The PDK used here is ASAP7 with modified .lib files: the timing, capacitance and power values were changed, while the .lef, .gds and wire RC files are unchanged. All results below are for the modified .lib, and differ from what the original PDK gives.

==> src/rtl/mem_stage.sv <==
// Memory stage of the 16-bit pipeline: EX/MEM register, branch resolve, multi-cycle data memory, MEM/WB register.
// Optional EX forwarding outputs are enabled by defining MEM_STAGE_FWD_EN.
module mem_stage #(
  parameter int DATA_W  = 16,
  parameter int ADDR_W  = 8,
  parameter int MEM_LAT = 2
) (
  input  logic              clock,
  input  logic              reset_n,
  input  logic              in_valid,
  input  logic              in_Branch,
  input  logic              in_Zero,
  input  logic              in_MemRead,
  input  logic              in_MemWrite,
  input  logic              in_RegWrite,
  input  logic              in_MemToReg,
  input  logic [2:0]        in_rd,
  input  logic [DATA_W-1:0] in_jumpResult,
  input  logic [DATA_W-1:0] in_outputALU,
  input  logic [DATA_W-1:0] in_writeData,
  input  logic              flush,
  output logic              stall,
  output logic              PCSrc,
  output logic [DATA_W-1:0] branchTarget,
`ifdef MEM_STAGE_FWD_EN
  output logic              fwd_valid,
  output logic [2:0]        fwd_rd,
  output logic [DATA_W-1:0] fwd_data,
`endif
  output logic              wb_valid,
  output logic              wb_RegWrite,
  output logic [2:0]        wb_rd,
  output logic [DATA_W-1:0] wb_data
);

  localparam logic [3:0] CNT_INIT = 4'(MEM_LAT - 1);

  typedef enum logic {IDLE, BUSY} state_t;

  state_t state, stateNext;
  logic [3:0] cnt, cntNext;

  logic              vld_p0;
  logic              branch_p0, zero_p0, memRead_p0, memWrite_p0;
  logic              regWrite_p0, memToReg_p0;
  logic [2:0]        rd_p0;
  logic [DATA_W-1:0] jumpResult_p0, outputALU_p0, writeData_p0;

  logic [DATA_W-1:0] mem [2**ADDR_W];
  logic [ADDR_W-1:0] addr_p0;
  logic [DATA_W-1:0] loadData;
  logic              complete;
  logic              captureMem;

  // The stage entry retires on any edge where it is valid and not held by a pending access.
  always_comb begin
    stall      = (state == BUSY) && (cnt != 4'd0);
    complete   = vld_p0 && !stall;
    captureMem = !stall && in_valid && !flush && (in_MemRead || in_MemWrite);
    addr_p0    = outputALU_p0[ADDR_W-1:0];
    loadData   = mem[addr_p0];
    PCSrc        = vld_p0 && branch_p0 && zero_p0;
    branchTarget = PCSrc ? jumpResult_p0 : '0;
  end

`ifdef MEM_STAGE_FWD_EN
  always_comb begin
    fwd_valid = vld_p0 && regWrite_p0 && !memRead_p0;
    fwd_rd    = rd_p0;
    fwd_data  = outputALU_p0;
  end
`endif

  always_comb begin
    stateNext = state;
    cntNext   = cnt;
    if (captureMem) begin
      stateNext = BUSY;
      cntNext   = CNT_INIT;
    end else if ((state == BUSY) && (cnt != 4'd0)) begin
      cntNext = cnt - 4'd1;
    end else begin
      stateNext = IDLE;
      cntNext   = 4'd0;
    end
  end

  always_ff @(posedge clock or negedge reset_n) begin
    if (!reset_n) begin
      state <= IDLE;
      cnt   <= 4'd0;
    end else begin
      state <= stateNext;
      cnt   <= cntNext;
    end
  end

  // EX/MEM boundary: valid is reset, the payload is not.
  always_ff @(posedge clock or negedge reset_n) begin
    if (!reset_n) begin
      vld_p0 <= 1'b0;
    end else if (!stall) begin
      vld_p0 <= in_valid && !flush;
    end
  end

  always_ff @(posedge clock) begin
    if (!stall) begin
      branch_p0     <= in_Branch;
      zero_p0       <= in_Zero;
      memRead_p0    <= in_MemRead;
      memWrite_p0   <= in_MemWrite;
      regWrite_p0   <= in_RegWrite;
      memToReg_p0   <= in_MemToReg;
      rd_p0         <= in_rd;
      jumpResult_p0 <= in_jumpResult;
      outputALU_p0  <= in_outputALU;
      writeData_p0  <= in_writeData;
    end
  end

  always_ff @(posedge clock) begin
    if (complete && memWrite_p0) begin
      mem[addr_p0] <= writeData_p0;
    end
  end

  // MEM/WB boundary: every output clears on reset.
  always_ff @(posedge clock or negedge reset_n) begin
    if (!reset_n) begin
      wb_valid    <= 1'b0;
      wb_RegWrite <= 1'b0;
      wb_rd       <= 3'd0;
      wb_data     <= '0;
    end else begin
      wb_valid <= complete;
      if (complete) begin
        wb_RegWrite <= regWrite_p0;
        wb_rd       <= rd_p0;
        wb_data     <= memToReg_p0 ? loadData : outputALU_p0;
      end else begin
        wb_RegWrite <= 1'b0;
      end
    end
  end

endmodule

==> config.mk <==
export PLATFORM = asap7
export DESIGN_NAME = mem_stage
export DESIGN_NICKNAME = d
export VERILOG_FILES = /design/src/rtl/mem_stage.sv
export SDC_FILE = /design/constraint.sdc
export NUM_CORES = 2
export LEC_CHECK = 0
export BC_NLDM_LIB_FILES = /design/modified/asap7sc7p5t_AO_RVT_FF_nldm_211120.lib /design/modified/asap7sc7p5t_INVBUF_RVT_FF_nldm_220122.lib /design/modified/asap7sc7p5t_OA_RVT_FF_nldm_211120.lib /design/modified/asap7sc7p5t_SIMPLE_RVT_FF_nldm_211120.lib /design/modified/asap7sc7p5t_SEQ_RVT_FF_nldm_220123.lib
export BUFFER_PORTS_ARGS = -buffer_cell BUFx2_ASAP7_75t_R
export CAP_MARGIN = 0
export CORE_ASPECT_RATIO = 0.9
export CORE_MARGIN = 1.5
export CORE_UTILIZATION = 30
export CORNER = BC
export CTS_BUF_LIST = BUFx16f_ASAP7_75t_R
export CTS_CLUSTER_SIZE = 24
export DETAILED_ROUTE_END_ITERATION = 10
export SETUP_SLACK_MARGIN = 20.0
export SLEW_MARGIN = 25
export SYNTH_ARGS = -nofsm -noshare
export SYNTH_HDL_FRONTEND = slang
export SYNTH_SLANG_ARGS = --single-unit
==> constraint.sdc <==
# times in ps, capacitances in fF
create_clock -name clock -period 250 [get_ports clock]
set_input_delay 25 -clock clock [delete_from_list [all_inputs] [get_ports clock]]
set_output_delay 25 -clock clock [all_outputs]
set_load 1 [all_outputs]
==> asap7_excerpts/config.mk <==
# Excerpt of asap7/config.mk
# The design's config.mk overrides what is set with ?=.
export DONT_USE_CELLS          = *x1p*_ASAP7* *xp*_ASAP7*
export DONT_USE_CELLS          += SDF* ICG*
export MIN_ROUTING_LAYER       ?= M2
export MIN_CLK_ROUTING_LAYER   ?= M4
export MAX_ROUTING_LAYER       ?= M7
==> asap7_excerpts/tech.lef <==
# Excerpt of asap7/lef/asap7_tech_1x_201209.lef
LAYER M1
  TYPE ROUTING ;
  DIRECTION VERTICAL ;
  PITCH 0.036 ;
  WIDTH 0.018 ;
END M1
LAYER M2
  TYPE ROUTING ;
  DIRECTION HORIZONTAL ;
  WIDTH 0.018 ;
  PITCH 0.045 0.036 ;
END M2
LAYER M3
  TYPE ROUTING ;
  DIRECTION VERTICAL ;
  PITCH 0.036 ;
  WIDTH 0.018 ;
END M3
LAYER M4
  TYPE ROUTING ;
  DIRECTION HORIZONTAL ;
  PITCH 0.048 ;
  WIDTH 0.024 ;
END M4
LAYER M5
  TYPE ROUTING ;
  DIRECTION VERTICAL ;
  PITCH 0.048 ;
  WIDTH 0.024 ;
END M5
LAYER M6
  TYPE ROUTING ;
  DIRECTION HORIZONTAL ;
  PITCH 0.064 ;
  WIDTH 0.032 ;
END M6
LAYER M7
  TYPE ROUTING ;
  DIRECTION VERTICAL ;
  PITCH 0.064 ;
  WIDTH 0.032 ;
  TYPE ROUTING ;
  DIRECTION VERTICAL ;
END M7
# Excerpt of asap7/lef/asap7sc7p5t_28_R_1x_220121a.lef
SITE asap7sc7p5t
  CLASS CORE ;
  SIZE 0.054 BY 0.270 ;
END asap7sc7p5t
==> asap7_excerpts/setRC.tcl <==
# Excerpt of asap7/setRC.tcl
# Resistance in kohm and capacitance in fF, per um of wire. Final timing uses extracted values instead.
set_layer_rc -layer M2 -resistance 4.62311E-02 -capacitance 1.84542E-01
set_layer_rc -layer M3 -resistance 3.63251E-02 -capacitance 1.53955E-01
set_layer_rc -layer M4 -resistance 2.03083E-02 -capacitance 1.89434E-01
set_layer_rc -layer M5 -resistance 1.93005E-02 -capacitance 1.71593E-01
set_layer_rc -layer M6 -resistance 1.18619E-02 -capacitance 1.76146E-01
set_layer_rc -layer M7 -resistance 1.25311E-02 -capacitance 1.47030E-01
set_wire_rc -signal -resistance 3.23151E-02 -capacitance 1.73323E-01
set_wire_rc -clock -resistance 5.13971E-02 -capacitance 1.44549E-01
==> asap7_excerpts/modified/cells.lib <==
/* Modified .lib (not the original ASAP7 values) */
/* An excerpt, not the whole library; the values are the modified ones that the flow read. Cells:
   for some kinds of gate, the type with the most total area after synthesis. Some cells of the
   worst setup path after synthesis are included. Delay tables are given for some arcs of that path,
   cut to the rows and columns near its slews and loads. The other tables are samples, cut to their
   first index points. Units and nominal conditions, the same in each file, are given once. Other
   cells, attributes and tables are omitted. */
/* /design/modified/asap7sc7p5t_AO_RVT_FF_nldm_211120.lib (modified) */
library (asap7sc7p5t_AO_RVT_FF_nldm_211120) {
  delay_model : table_lookup;
  capacitive_load_unit (1,ff);
  leakage_power_unit : "1pW";
  time_unit : "1ps";
  voltage_unit : "1V";
  nom_voltage : 0.77;
  lu_table_template (delay_template_7x7_x1) {
    variable_1 : input_net_transition;
    variable_2 : total_output_net_capacitance;
  }
  power_lut_template (power_template_7x7_x1) {
    variable_1 : input_transition_time;
    variable_2 : total_output_net_capacitance;
  }
  cell (AOI21x1_ASAP7_75t_R) {
    area : 0.11664;
    leakage_power () {
      value : 94.5273;
    }
    pin (Y) {
      direction : output;
      function : "(!A1 * !B) + (!A2 * !B)";
      max_capacitance : 23.04;
      timing () {
        related_pin : "A2";
        timing_sense : negative_unate;
        timing_type : combinational;
        cell_rise (delay_template_7x7_x1) {
          index_1 ("5, 10, 20");
          index_2 ("0.36, 0.72");
          values ( \
            "5.42761, 6.21228", \
            "6.36775, 7.19588", \
            "7.70384, 8.67929" \
          );
        }
      }
      internal_power () {
        related_pin : "B";
        when : "(!A1 * !A2)";
        rise_power (power_template_7x7_x1) {
          index_1 ("5, 10, 20");
          index_2 ("0.36, 0.72");
          values ( \
            "0.230608, 0.234003", \
            "0.226727, 0.228611", \
            "0.229741, 0.230415" \
          );
        }
      }
    }
    pin (A1) {
      direction : input;
      capacitance : 1.10341;
      rise_capacitance : 1.08872;
      fall_capacitance : 1.10341;
    }
    pin (A2) {
      direction : input;
      capacitance : 0.969895;
      rise_capacitance : 0.969068;
      fall_capacitance : 0.969895;
    }
    pin (B) {
      direction : input;
      capacitance : 1.10504;
      rise_capacitance : 1.10504;
      fall_capacitance : 1.10283;
    }
  }
}
/* /design/modified/asap7sc7p5t_INVBUF_RVT_FF_nldm_220122.lib (modified) */
library (asap7sc7p5t_INVBUF_RVT_FF_nldm_211120) {
  lu_table_template (delay_template_7x7_x1) {
    variable_1 : input_net_transition;
    variable_2 : total_output_net_capacitance;
  }
  cell (BUFx2_ASAP7_75t_R) {
    area : 0.0729;
    leakage_power () {
      value : 84.3692;
    }
    pin (Y) {
      direction : output;
      function : "A";
      max_capacitance : 92.16;
    }
    pin (A) {
      direction : input;
      capacitance : 0.455863;
      rise_capacitance : 0.455863;
      fall_capacitance : 0.455598;
    }
  }
  cell (BUFx3_ASAP7_75t_R) {
    area : 0.08748;
    pin (Y) {
      direction : output;
      function : "A";
      max_capacitance : 92.16;
      timing () {
        related_pin : "A";
        timing_sense : positive_unate;
        timing_type : combinational;
        cell_fall (delay_template_7x7_x1) {
          index_1 ("10, 20");
          index_2 ("2.88, 5.76");
          values ( \
            "11.8586, 13.945", \
            "14.2306, 16.3209" \
          );
        }
      }
    }
    pin (A) {
      direction : input;
      capacitance : 0.547875;
      rise_capacitance : 0.547759;
      fall_capacitance : 0.547875;
    }
  }
  cell (INVx1_ASAP7_75t_R) {
    area : 0.04374;
    leakage_power () {
      value : 30.9854;
    }
    pin (Y) {
      direction : output;
      function : "!A";
      max_capacitance : 46.08;
      timing () {
        related_pin : "A";
        timing_sense : negative_unate;
        timing_type : combinational;
        cell_rise (delay_template_7x7_x1) {
          index_1 ("5, 10");
          index_2 ("0.72, 1.44");
          values ( \
            "6.12619, 8.45559", \
            "7.86955, 10.4392" \
          );
        }
      }
    }
    pin (A) {
      direction : input;
      capacitance : 0.629019;
      rise_capacitance : 0.628984;
      fall_capacitance : 0.629019;
    }
  }
}
/* /design/modified/asap7sc7p5t_OA_RVT_FF_nldm_211120.lib (modified) */
library (asap7sc7p5t_OA_RVT_FF_nldm_211120) {
  lu_table_template (delay_template_7x7_x1) {
    variable_1 : input_net_transition;
    variable_2 : total_output_net_capacitance;
  }
  cell (OA211x2_ASAP7_75t_R) {
    area : 0.11664;
    leakage_power () {
      value : 190.075;
    }
    pin (Y) {
      direction : output;
      function : "(A1 * B * C) + (A2 * B * C)";
      max_capacitance : 92.16;
      timing () {
        related_pin : "A1";
        timing_sense : positive_unate;
        timing_type : combinational;
        cell_rise (delay_template_7x7_x1) {
          index_1 ("5, 10, 20");
          index_2 ("1.44, 2.88, 5.76");
          values ( \
            "15.1, 17.3499, 21.0659", \
            "16.2074, 18.3826, 22.1165", \
            "18.3394, 20.5675, 24.2873" \
          );
        }
      }
    }
    pin (A1) {
      direction : input;
      capacitance : 0.405875;
      rise_capacitance : 0.402479;
      fall_capacitance : 0.405875;
    }
    pin (A2) {
      direction : input;
      capacitance : 0.427814;
      rise_capacitance : 0.42755;
      fall_capacitance : 0.427814;
    }
    pin (B) {
      direction : input;
      capacitance : 0.327763;
      rise_capacitance : 0.327763;
      fall_capacitance : 0.322718;
    }
    pin (C) {
      direction : input;
      capacitance : 0.335446;
      rise_capacitance : 0.335446;
      fall_capacitance : 0.329356;
    }
  }
}
/* /design/modified/asap7sc7p5t_SIMPLE_RVT_FF_nldm_211120.lib (modified) */
library (asap7sc7p5t_SIMPLE_RVT_FF_nldm_250407) {
  lu_table_template (delay_template_7x7) {
    variable_1 : input_net_transition;
    variable_2 : total_output_net_capacitance;
  }
  power_lut_template (power_template_7x7) {
    variable_1 : input_transition_time;
    variable_2 : total_output_net_capacitance;
  }
  cell (AND2x2_ASAP7_75t_R) {
    area : 0.08748;
    cell_leakage_power : 145.309;
    leakage_power () {
      value : 145.309;
    }
    pin (Y) {
      direction : output;
      function : "(A * B)";
      max_capacitance : 92.16;
      internal_power () {
        related_pin : "B";
        rise_power (power_template_7x7) {
          index_1 ("5, 10");
          index_2 ("1.44, 2.88");
          values ( \
            "0.45043, 0.465471", \
            "0.443619, 0.456766" \
          );
        }
      }
    }
    pin (A) {
      direction : input;
      capacitance : 0.576838;
      rise_capacitance : 0.576838;
      fall_capacitance : 0.565321;
    }
    pin (B) {
      direction : input;
      capacitance : 0.588551;
      rise_capacitance : 0.587662;
      fall_capacitance : 0.588551;
    }
  }
  cell (AND3x1_ASAP7_75t_R) {
    area : 0.08748;
    pin (Y) {
      direction : output;
      function : "(A * B * C)";
      max_capacitance : 46.08;
      timing () {
        related_pin : "A";
        timing_sense : positive_unate;
        timing_type : combinational;
        cell_rise (delay_template_7x7) {
          index_1 ("20, 40");
          index_2 ("0.72, 1.44, 2.88");
          values ( \
            "16.0757, 18.1859, 21.796", \
            "18.8404, 20.9717, 24.6749" \
          );
        }
      }
    }
    pin (A) {
      direction : input;
      capacitance : 0.666388;
      rise_capacitance : 0.66547;
      fall_capacitance : 0.666388;
    }
    pin (B) {
      direction : input;
      capacitance : 0.624696;
      rise_capacitance : 0.624696;
      fall_capacitance : 0.613302;
    }
    pin (C) {
      direction : input;
      capacitance : 0.658325;
      rise_capacitance : 0.658325;
      fall_capacitance : 0.646148;
    }
  }
  cell (NAND2x1_ASAP7_75t_R) {
    area : 0.08748;
    cell_leakage_power : 63.5298;
    leakage_power () {
      value : 63.5298;
    }
    pin (Y) {
      direction : output;
      function : "(!A) + (!B)";
      max_capacitance : 46.08;
      timing () {
        related_pin : "B";
        timing_sense : negative_unate;
        timing_type : combinational;
        cell_fall (delay_template_7x7) {
          index_1 ("5, 10, 20, 40");
          index_2 ("2.88, 5.76");
          values ( \
            "7.17509, 11.5508", \
            "8.2998, 12.6862", \
            "10.3679, 14.9815", \
            "13.0429, 19.0265" \
          );
        }
      }
    }
    pin (A) {
      direction : input;
      capacitance : 1.13293;
      rise_capacitance : 1.13293;
      fall_capacitance : 1.09758;
    }
    pin (B) {
      direction : input;
      capacitance : 1.13458;
      rise_capacitance : 1.13289;
      fall_capacitance : 1.13458;
    }
  }
  cell (NOR2x1_ASAP7_75t_R) {
    area : 0.08748;
    cell_leakage_power : 83.4887;
    leakage_power () {
      value : 83.4887;
    }
    pin (Y) {
      direction : output;
      function : "(!A * !B)";
      max_capacitance : 46.08;
      timing () {
        related_pin : "A";
        timing_sense : negative_unate;
        timing_type : combinational;
        cell_rise (delay_template_7x7) {
          index_1 ("5, 10, 20");
          index_2 ("0.72, 1.44, 2.88");
          values ( \
            "8.44325, 10.794, 15.3917", \
            "9.95984, 12.3856, 17.0063", \
            "11.9137, 14.8059, 19.9403" \
          );
        }
      }
    }
    pin (A) {
      direction : input;
      capacitance : 0.871552;
      rise_capacitance : 0.8422;
      fall_capacitance : 0.871552;
    }
    pin (B) {
      direction : input;
      capacitance : 0.883352;
      rise_capacitance : 0.883352;
      fall_capacitance : 0.881784;
    }
  }
  cell (OR2x2_ASAP7_75t_R) {
    area : 0.08748;
    cell_leakage_power : 142.043;
    leakage_power () {
      value : 142.043;
    }
    pin (Y) {
      direction : output;
      function : "(A) + (B)";
      max_capacitance : 92.16;
    }
    pin (A) {
      direction : input;
      capacitance : 0.488001;
      rise_capacitance : 0.477284;
      fall_capacitance : 0.488001;
    }
    pin (B) {
      direction : input;
      capacitance : 0.486236;
      rise_capacitance : 0.486236;
      fall_capacitance : 0.48575;
    }
  }
  cell (OR4x1_ASAP7_75t_R) {
    area : 0.10206;
    pin (Y) {
      direction : output;
      function : "(A) + (B) + (C) + (D)";
      max_capacitance : 46.08;
      timing () {
        related_pin : "D";
        timing_sense : positive_unate;
        timing_type : combinational;
        cell_fall (delay_template_7x7) {
          index_1 ("10, 20");
          index_2 ("0.72, 1.44");
          values ( \
            "26.2724, 29.148", \
            "27.7786, 30.6621" \
          );
        }
      }
    }
    pin (A) {
      direction : input;
      capacitance : 0.558391;
      rise_capacitance : 0.558391;
      fall_capacitance : 0.557073;
    }
    pin (B) {
      direction : input;
      capacitance : 0.521598;
      rise_capacitance : 0.511822;
      fall_capacitance : 0.521598;
    }
    pin (C) {
      direction : input;
      capacitance : 0.520484;
      rise_capacitance : 0.509716;
      fall_capacitance : 0.520484;
    }
    pin (D) {
      direction : input;
      capacitance : 0.535877;
      rise_capacitance : 0.52417;
      fall_capacitance : 0.535877;
    }
  }
  cell (TIEHIx1_ASAP7_75t_R) {
    area : 0.04374;
    cell_leakage_power : 1.44429;
    leakage_power () {
      value : 1.44429;
    }
    pin (H) {
      direction : output;
      function : "1";
    }
  }
  cell (XNOR2x2_ASAP7_75t_R) {
    area : 0.16038;
    cell_leakage_power : 172.889;
    leakage_power () {
      value : 172.889;
    }
    pin (Y) {
      direction : output;
      function : "(A * B) + (!A * !B)";
      max_capacitance : 92.16;
      timing () {
        related_pin : "A";
        timing_sense : non_unate;
        timing_type : combinational;
        cell_rise (delay_template_7x7) {
          index_1 ("5, 10");
          index_2 ("1.44, 2.88");
          values ( \
            "14.9294, 16.5619", \
            "15.7613, 17.3977" \
          );
        }
      }
    }
    pin (A) {
      direction : input;
      capacitance : 1.22293;
      rise_capacitance : 1.21569;
      fall_capacitance : 1.22293;
    }
    pin (B) {
      direction : input;
      capacitance : 1.1462;
      rise_capacitance : 1.1462;
      fall_capacitance : 1.03759;
    }
  }
}
/* /design/modified/asap7sc7p5t_SEQ_RVT_FF_nldm_220123.lib (modified) */
library (asap7sc7p5t_SEQ_RVT_FF_nldm_220123) {
  lu_table_template (delay_template_7x7) {
    variable_1 : input_net_transition;
    variable_2 : total_output_net_capacitance;
  }
  power_lut_template (passive_power_template_7x1) {
    variable_1 : input_transition_time;
  }
  cell (DFFASRHQNx1_ASAP7_75t_R) {
    area : 0.37908;
    pin (QN) {
      direction : output;
      function : "IQN";
      max_capacitance : 46.08;
      timing () {
        related_pin : "CLK";
        timing_sense : non_unate;
        timing_type : rising_edge;
        cell_rise (delay_template_7x7) {
          index_1 ("5, 10, 20");
          index_2 ("1.44, 2.88, 5.76");
          values ( \
            "45.3329, 51.862, 62.7014", \
            "47.0411, 53.5734, 64.4105", \
            "50.0743, 56.606, 67.4465" \
          );
        }
      }
    }
    pin (CLK) {
      direction : input;
      capacitance : 0.503152;
      rise_capacitance : 0.503152;
      fall_capacitance : 0.502958;
    }
    pin (D) {
      direction : input;
      capacitance : 0.623429;
      rise_capacitance : 0.623429;
      fall_capacitance : 0.620511;
    }
    pin (RESETN) {
      direction : input;
      capacitance : 0.802909;
      rise_capacitance : 0.802909;
      fall_capacitance : 0.800303;
    }
    pin (SETN) {
      direction : input;
      capacitance : 1.16446;
      rise_capacitance : 1.16211;
      fall_capacitance : 1.16446;
    }
    ff (IQN,IQNN) {
      clear : "!SETN";
      clocked_on : "CLK";
      next_state : "!D";
      preset : "!RESETN";
    }
  }
  cell (DFFHQNx1_ASAP7_75t_R) {
    area : 0.2916;
    leakage_power () {
      value : 227.554;
    }
    pin (QN) {
      direction : output;
      function : "IQN";
      max_capacitance : 46.08;
    }
    pin (CLK) {
      direction : input;
      capacitance : 0.52201;
      rise_capacitance : 0.517449;
      fall_capacitance : 0.52201;
      internal_power () {
        when : "(!D * !QN)";
        fall_power (passive_power_template_7x1) {
          index_1 ("5, 10, 20");
          values ( \
            "0.817531, 0.810932, 0.805058" \
          );
        }
      }
    }
    pin (D) {
      direction : input;
      capacitance : 0.62135;
      rise_capacitance : 0.62135;
      fall_capacitance : 0.619256;
    }
    ff (IQN,IQNN) {
      clocked_on : "CLK";
      next_state : "!D";
    }
  }
}
# results with the modified .lib
; After elaboration in Yosys (flattened, before gate mapping)
; Memory sizes are Yosys's and may differ from the RTL's. A register that Yosys moved wholly into a read port is not among the register bits.
; Cells that the tools add are included.
[totals]
ff_bits = 83
ram_bits = 4096
output_inout_bits = 39
elab_cells = 42
memories = 1
[memory_table]
columns = name, depth, width, rd, rd_clocked_by_memory_dff, wr, line
row1 = mem, 256, 16, 1, 1, 1, 49  ; logic [DATA_W-1:0] mem [2**ADDR_W];
[classes]
addsub = 1
n_eq_ne = 1
muxes = 10
n_reduce_logical = 13
[op_table]
columns = operator, count
row1 = 2-to-1 mux 16 bit, 2
row2 = logical AND 1 bit, 9
row3 = 2-to-1 mux 4 bit, 2
row4 = 2-to-1 mux 8 bit, 1
row5 = 2-to-1 mux 1 bit, 5
row6 = nonzero test 4 bit, 1
row7 = subtractor 4 x 1 -> 4 bit (second input constant), 1
row8 = zero test 1 bit, 2
row9 = inequality test 2 x 1 -> 1 bit (second input constant), 1
row10 = logical OR 1 bit, 1

; Logic depth before layout (Yosys ltp)
[logic_depth]
word_depth = 7
mapped_depth = 13
depth_no_buf = 9

; Worst setup path before layout
; No wires, ideal clock.
[synth_path]
kind = register to register
start = register cnt[0]
end = memory mem[245][12]
arrival_time_ps = 240.1
setup_slack_ps = -7.3
stages_incl_launch_ff = 12
period_less_slack_ps = 257.3
path_cell_list = DFFASRHQNx1 -> AND3x1 -> AO21x2 -> NAND2x1 -> OR4x1 -> BUFx3 -> OR3x2 -> BUFx6f -> OR2x2 -> BUFx4f -> BUFx6f -> AOI21x1
[synth_between]
elab_chain_len = 7
[synth_lines]
columns = element, line
row1 = start: declaration, 41  ; logic [3:0] cnt, cntNext;
row2 = start signal: assignment, 94  ; cnt <= cntNext;
row3 = nonzero test 4 bit, 57  ; stall = (state == BUSY) && (cnt != 4'd0);
row4 = logical AND 1 bit, 57
row5 = zero test 1 bit, 58  ; complete = vld_p0 && !stall;
row6 = logical AND 1 bit, 58
row7 = logical AND 1 bit, 123  ; if (complete && memWrite_p0) begin
row8 = 2-to-1 mux 1 bit, 123
row9 = 2-to-1 mux 1 bit (not written as such), 124  ; mem[addr_p0] <= writeData_p0;
row10 = end: declaration, 49
; No other way between the ends.

; Cells and area after synthesis, for the excerpt's cell types
[synth_cell_usage]
columns = cell_type, count, area_um2
row1 = DFFHQNx1, 4160, 1213.056
row2 = AOI21x1, 3377, 393.893
row3 = AND2x2, 3948, 345.371
row4 = NAND2x1, 1962, 171.636
row5 = BUFx2, 1967, 143.394
row6 = OA211x2, 1148, 133.903
row7 = OR2x2, 742, 64.910
row8 = INVx1, 797, 34.861
row9 = NOR2x1, 253, 22.132
row10 = OR4x1, 199, 20.310
row11 = DFFASRHQNx1, 27, 10.235
row12 = BUFx3, 114, 9.973
row13 = AND3x1, 38, 3.324
row14 = XNOR2x2, 1, 0.160
row15 = TIEHIx1, 1, 0.044
row16 = types not in the excerpt (33), 2845, 339.131
row17 = all cells, 21579, 2906.333

; Slew, load and delay along the worst setup path after synthesis
; No wires, ideal clock.
[synth_path_start]
kind = register to register
launch_clk_at_ps = 0.0
[synth_arcs]
columns = cell_type, arc, edges, in_slew_ps, fanout, output_load_fF, arc_delay_ps
row1 = DFFASRHQNx1, CLK to QN, rise to rise, 0.0, 4, 3.52, 52.6
row2 = AND3x1, A to Y, rise to rise, 34.8, 3, 1.56, 20.6
row3 = AO21x2, A2 to Y, rise to rise, 11.8, 5, 3.33, 16.6
row4 = NAND2x1, B to Y, rise to fall, 11.6, 5, 3.28, 9.2
row5 = OR4x1, D to Y, fall to fall, 14.3, 2, 1.10, 28.4
row6 = BUFx3, A to Y, fall to fall, 12.2, 10, 5.36, 14.2
row7 = OR3x2, C to Y, fall to fall, 9.4, 5, 7.71, 35.5
row8 = BUFx6f, A to Y, fall to fall, 26.0, 10, 7.44, 15.6
row9 = OR2x2, B to Y, fall to fall, 7.9, 1, 0.86, 16.1
row10 = BUFx4f, A to Y, fall to fall, 6.7, 6, 5.90, 12.1
row11 = BUFx6f, A to Y, fall to fall, 8.2, 10, 9.70, 12.5
row12 = AOI21x1, A2 to Y, fall to rise, 9.0, 1, 0.62, 6.8
[synth_capture]
arrival_time_ps = 240.1
required_ps = 232.8
setup_slack_ps = -7.3

# results with the modified .lib
==> metrics.txt <==
synth unique cells=48; CP Class=reg -> reg; Post-synth top flop=DFFHQNx1; Arr. time, crit path=390 ps; Layout Cells excl Fill=around 25000; num rows=345; final setup TNS=-110815 ps; num ports=100; # diodes=0; Initial Util=30.08%; vias in the first global route=around 180k; period utilization=125.5%; Post-Place Cells=roughly 23000; RSZ-0062 raised after global routing=true; Cells after Synth=approximately 22000; total power=59.92 mW; detailed placer's ending HPWL=67730 um; cts bufs inserted=264; fin nets=23270; commonest non-fill, non-tap cell in the layout=DFFHQNx1; H-tree depth=5; Tot GR Track Use=10.38%; setup violators final=4130; Fmax=about 3200 MHz; fraction of layout cells with a size suffix above 1=a little under half; WP data required=326 ps; TritonCTS clock tree=built; Final min period=313.8 ps; DR WL/cell=approximately 3.8 um; Mapped Area=2906 sq um; drt pass-1 iters=5; DRC Markers=0; most frequent cells in the layout=DFFHQNx1, AND2x2, AOI21x1; largest net degree at the start of global routing=74; gr ovfl total=0; setup ws final=-63.76 ps; clock-pin slew on the worst setup and hold paths=11 ps; DP Worst Slack=-53.32 ps; Synth Register Bits=4187; Worst Tran Pin Value=181.3 ps; Worst VDD drop=0.007555 V; Worst setup EP type=flop; via count=214600; GPL Wtd Cong=0.6251; WL M4=roughly 12000 um; WL M2=approximately 36000 um; die area=between 10000 and 15000 sq um; startpoint types=flop; Avg Cell Area, Syn=0.1347 sq um; worst-path maximum fanout=21; width of the die=106.8 um; Final Skew=14.67 ps; status=finished with violations; global-route wire length before repair=127800 um; ANT nets after route=0; Vias per Instance=8.656; DR WL M3=43210 um; later-pin clock latency in the skew report=89 ps; fraction of registers with async set or reset after synthesis=less than 1%; Core Box Area=9663 sq um; failing checks=setup timing; die height=96.38 um; Layout Area Growth over Synthesis=13.18%; Slew HR=43.34%; Pleak=3314 nW; Hold WS=between 30 and 40 ps; routed wire length=93660 um; Max clock buf depth=4; root buf cell=BUFx16f; Seq/Total Area, Yosys=a little over two fifths; Synth Warn #=1; Hold Crit Class=in -> reg; PD cells=18220 nW/um^2; final hold viol count=0; clk sinks=4187; Initial DRC Count=4418; Max-Cap Viols=0; Max Slew Vio Count=0; Buffers on Ports=99
==> synth_stat cells, types with 4 or more instances <==
master | n | share of area (%)
AND2x2 | 3948 | 12
AND3x1 | 38 | 0.11
AND4x1 | 11 | 0.039
AND5x1 | 5 | 0.020
AO211x2 | 9 | 0.072
AO21x1 | 720 | 2.2
AO221x1 | 59 | 0.30
AO222x2 | 5 | 0.030
AO32x1 | 49 | 0.20
AO33x2 | 114 | 0.57
AOI211x1 | 384 | 2.3
AOI21x1 | 3377 | 14
BUFx2 | 1967 | 4.9
BUFx3 | 114 | 0.34
BUFx4f | 14 | 0.056
BUFx6f | 37 | 0.19
DFFASRHQNx1 | 27 | 0.35
DFFHQNx1 | 4160 | 42
INVx1 | 797 | 1.2
NAND2x1 | 1962 | 5.9
NOR2x1 | 253 | 0.76
NOR2x2 | 68 | 0.34
OA211x2 | 1148 | 4.6
OA21x2 | 779 | 2.7
OA221x2 | 22 | 0.18
OA222x2 | 6 | 0.036
OA22x2 | 28 | 0.14
OA31x2 | 4 | 0.030
OA33x2 | 151 | 0.76
OAI21x1 | 231 | 0.93
OAI22x1 | 41 | 0.21
OR2x2 | 742 | 2.2
OR3x1 | 81 | 0.24
OR4x1 | 199 | 0.70
OR5x1 | 11 | 0.044
==> cells by family (layout without fill, tap and decap cells) <==
group | count (synthesis) | in the layout | synth area share, %
compound gates | 7132 | 7132 | 28.85
xor+xnor | 1 | 1 | 0.005518
buf+inv | 2934 | 4740 | 6.743
flops | 4187 | 4187 | 42.09
other cells | 1 | 27 | 0.001505
simple gates | 7324 | 7324 | 22.31
==> power by group <==
part           switching [mW]  internal, mW  leakage, nW  total (mW)
Clock                    9.65          8.11          100        17.8
Sequential              0.705          30.3          836        31.0
Combinational            6.99          4.14         2380        11.1
==> per-stage QoR <==
| stage | util, % | area (sq um) |
|---|---|---|
| floorplan | - | 2920 |
| global placement | 31.90 | 3082 |
| detailed placement | 31.90 | 3082 |
| CTS | 33.78 | 3264 |
| global route | 34.04 | 3289 |
| finish | 34.04 | 3289 |
==> layer usage <==
layer	part of all wire, %	GRT usage, %	vias to the layer above
M1	-	-	75670
M2	38	25.25	123100
M3	46	20.17	14570
M4	13	3.569	1220
M5	2.3	1.497	56
M6	0.15	0.1010	20
M7	0.084	0.07732	-
==> worst max-delay path, cell delays in order (launching register included) <==
cell and delay (ps):
DFFHQNx3 57, BUFx6f 14, BUFx3 17, BUFx6f 11, BUFx6f 12, BUFx6f 16, OA211x2 21, OA33x2 21
OR2x2 19, AO33x2 26, AND3x4 19, OR3x1 25, OA31x2 15
==> final timing paths <==
kind                                       start                      end  slack (ps)  cells after the start
max reg2reg                                 flop  wb_data[15]$_DFFE_PN0P_         -64                     12
min in group asynchronous                reset_n     wb_rd[1]$_DFFE_PN0P_          46                     14
min reg2reg                mem[80][14]$_DFFE_PP_    mem[80][14]$_DFFE_PP_          36                      1
min                                     in_valid       vld_p0$_DFFE_PN0N_          32                     11
max                                         flop  wb_data[15]$_DFFE_PN0P_         -64                     12
max in group asynchronous                reset_n         cnt[3]$_DFF_PN0_         142                     15
==> flip-flops by register name (all words and copies together), names as in the netlist, 3 cells and up, named ones only <==
name / flops
wb_data: 16
mem: 4096
outputALU_p0: 16
writeData_p0: 16
wb_rd: 3
cnt: 4
rd_p0: 3
jumpResult_p0: 16
==> layout make-up <==
| cell class | count | area (sq um) |
|---|---|---|
| well taps | 1384 | 40.36 |
| inverters | 800 | 35.55 |
| multi-input cells | 14460 | 1505 |
| clock inverters | 172 | 15.32 |
| fillers | 41750 | 6373 |
| flip-flops and latches | 4187 | 1224 |
| tie cells | 27 | 1.181 |
| repair buffers | 3475 | 374.1 |
| clock buffers | 293 | 93.98 |
==> what timing repair did <==
action | 4_1_cts | 5_1_grt
gates resized for setup | 377 | 294
hold buffers | 644 | 0
setup buffers | 56 | 82
pin swaps | 62 | 72
cloned | 39 | 33
setup endpoints to repair | 4146 | 4140
endpoints found under the hold margin | 94 | 0
(Power assumes the default switching activity.)
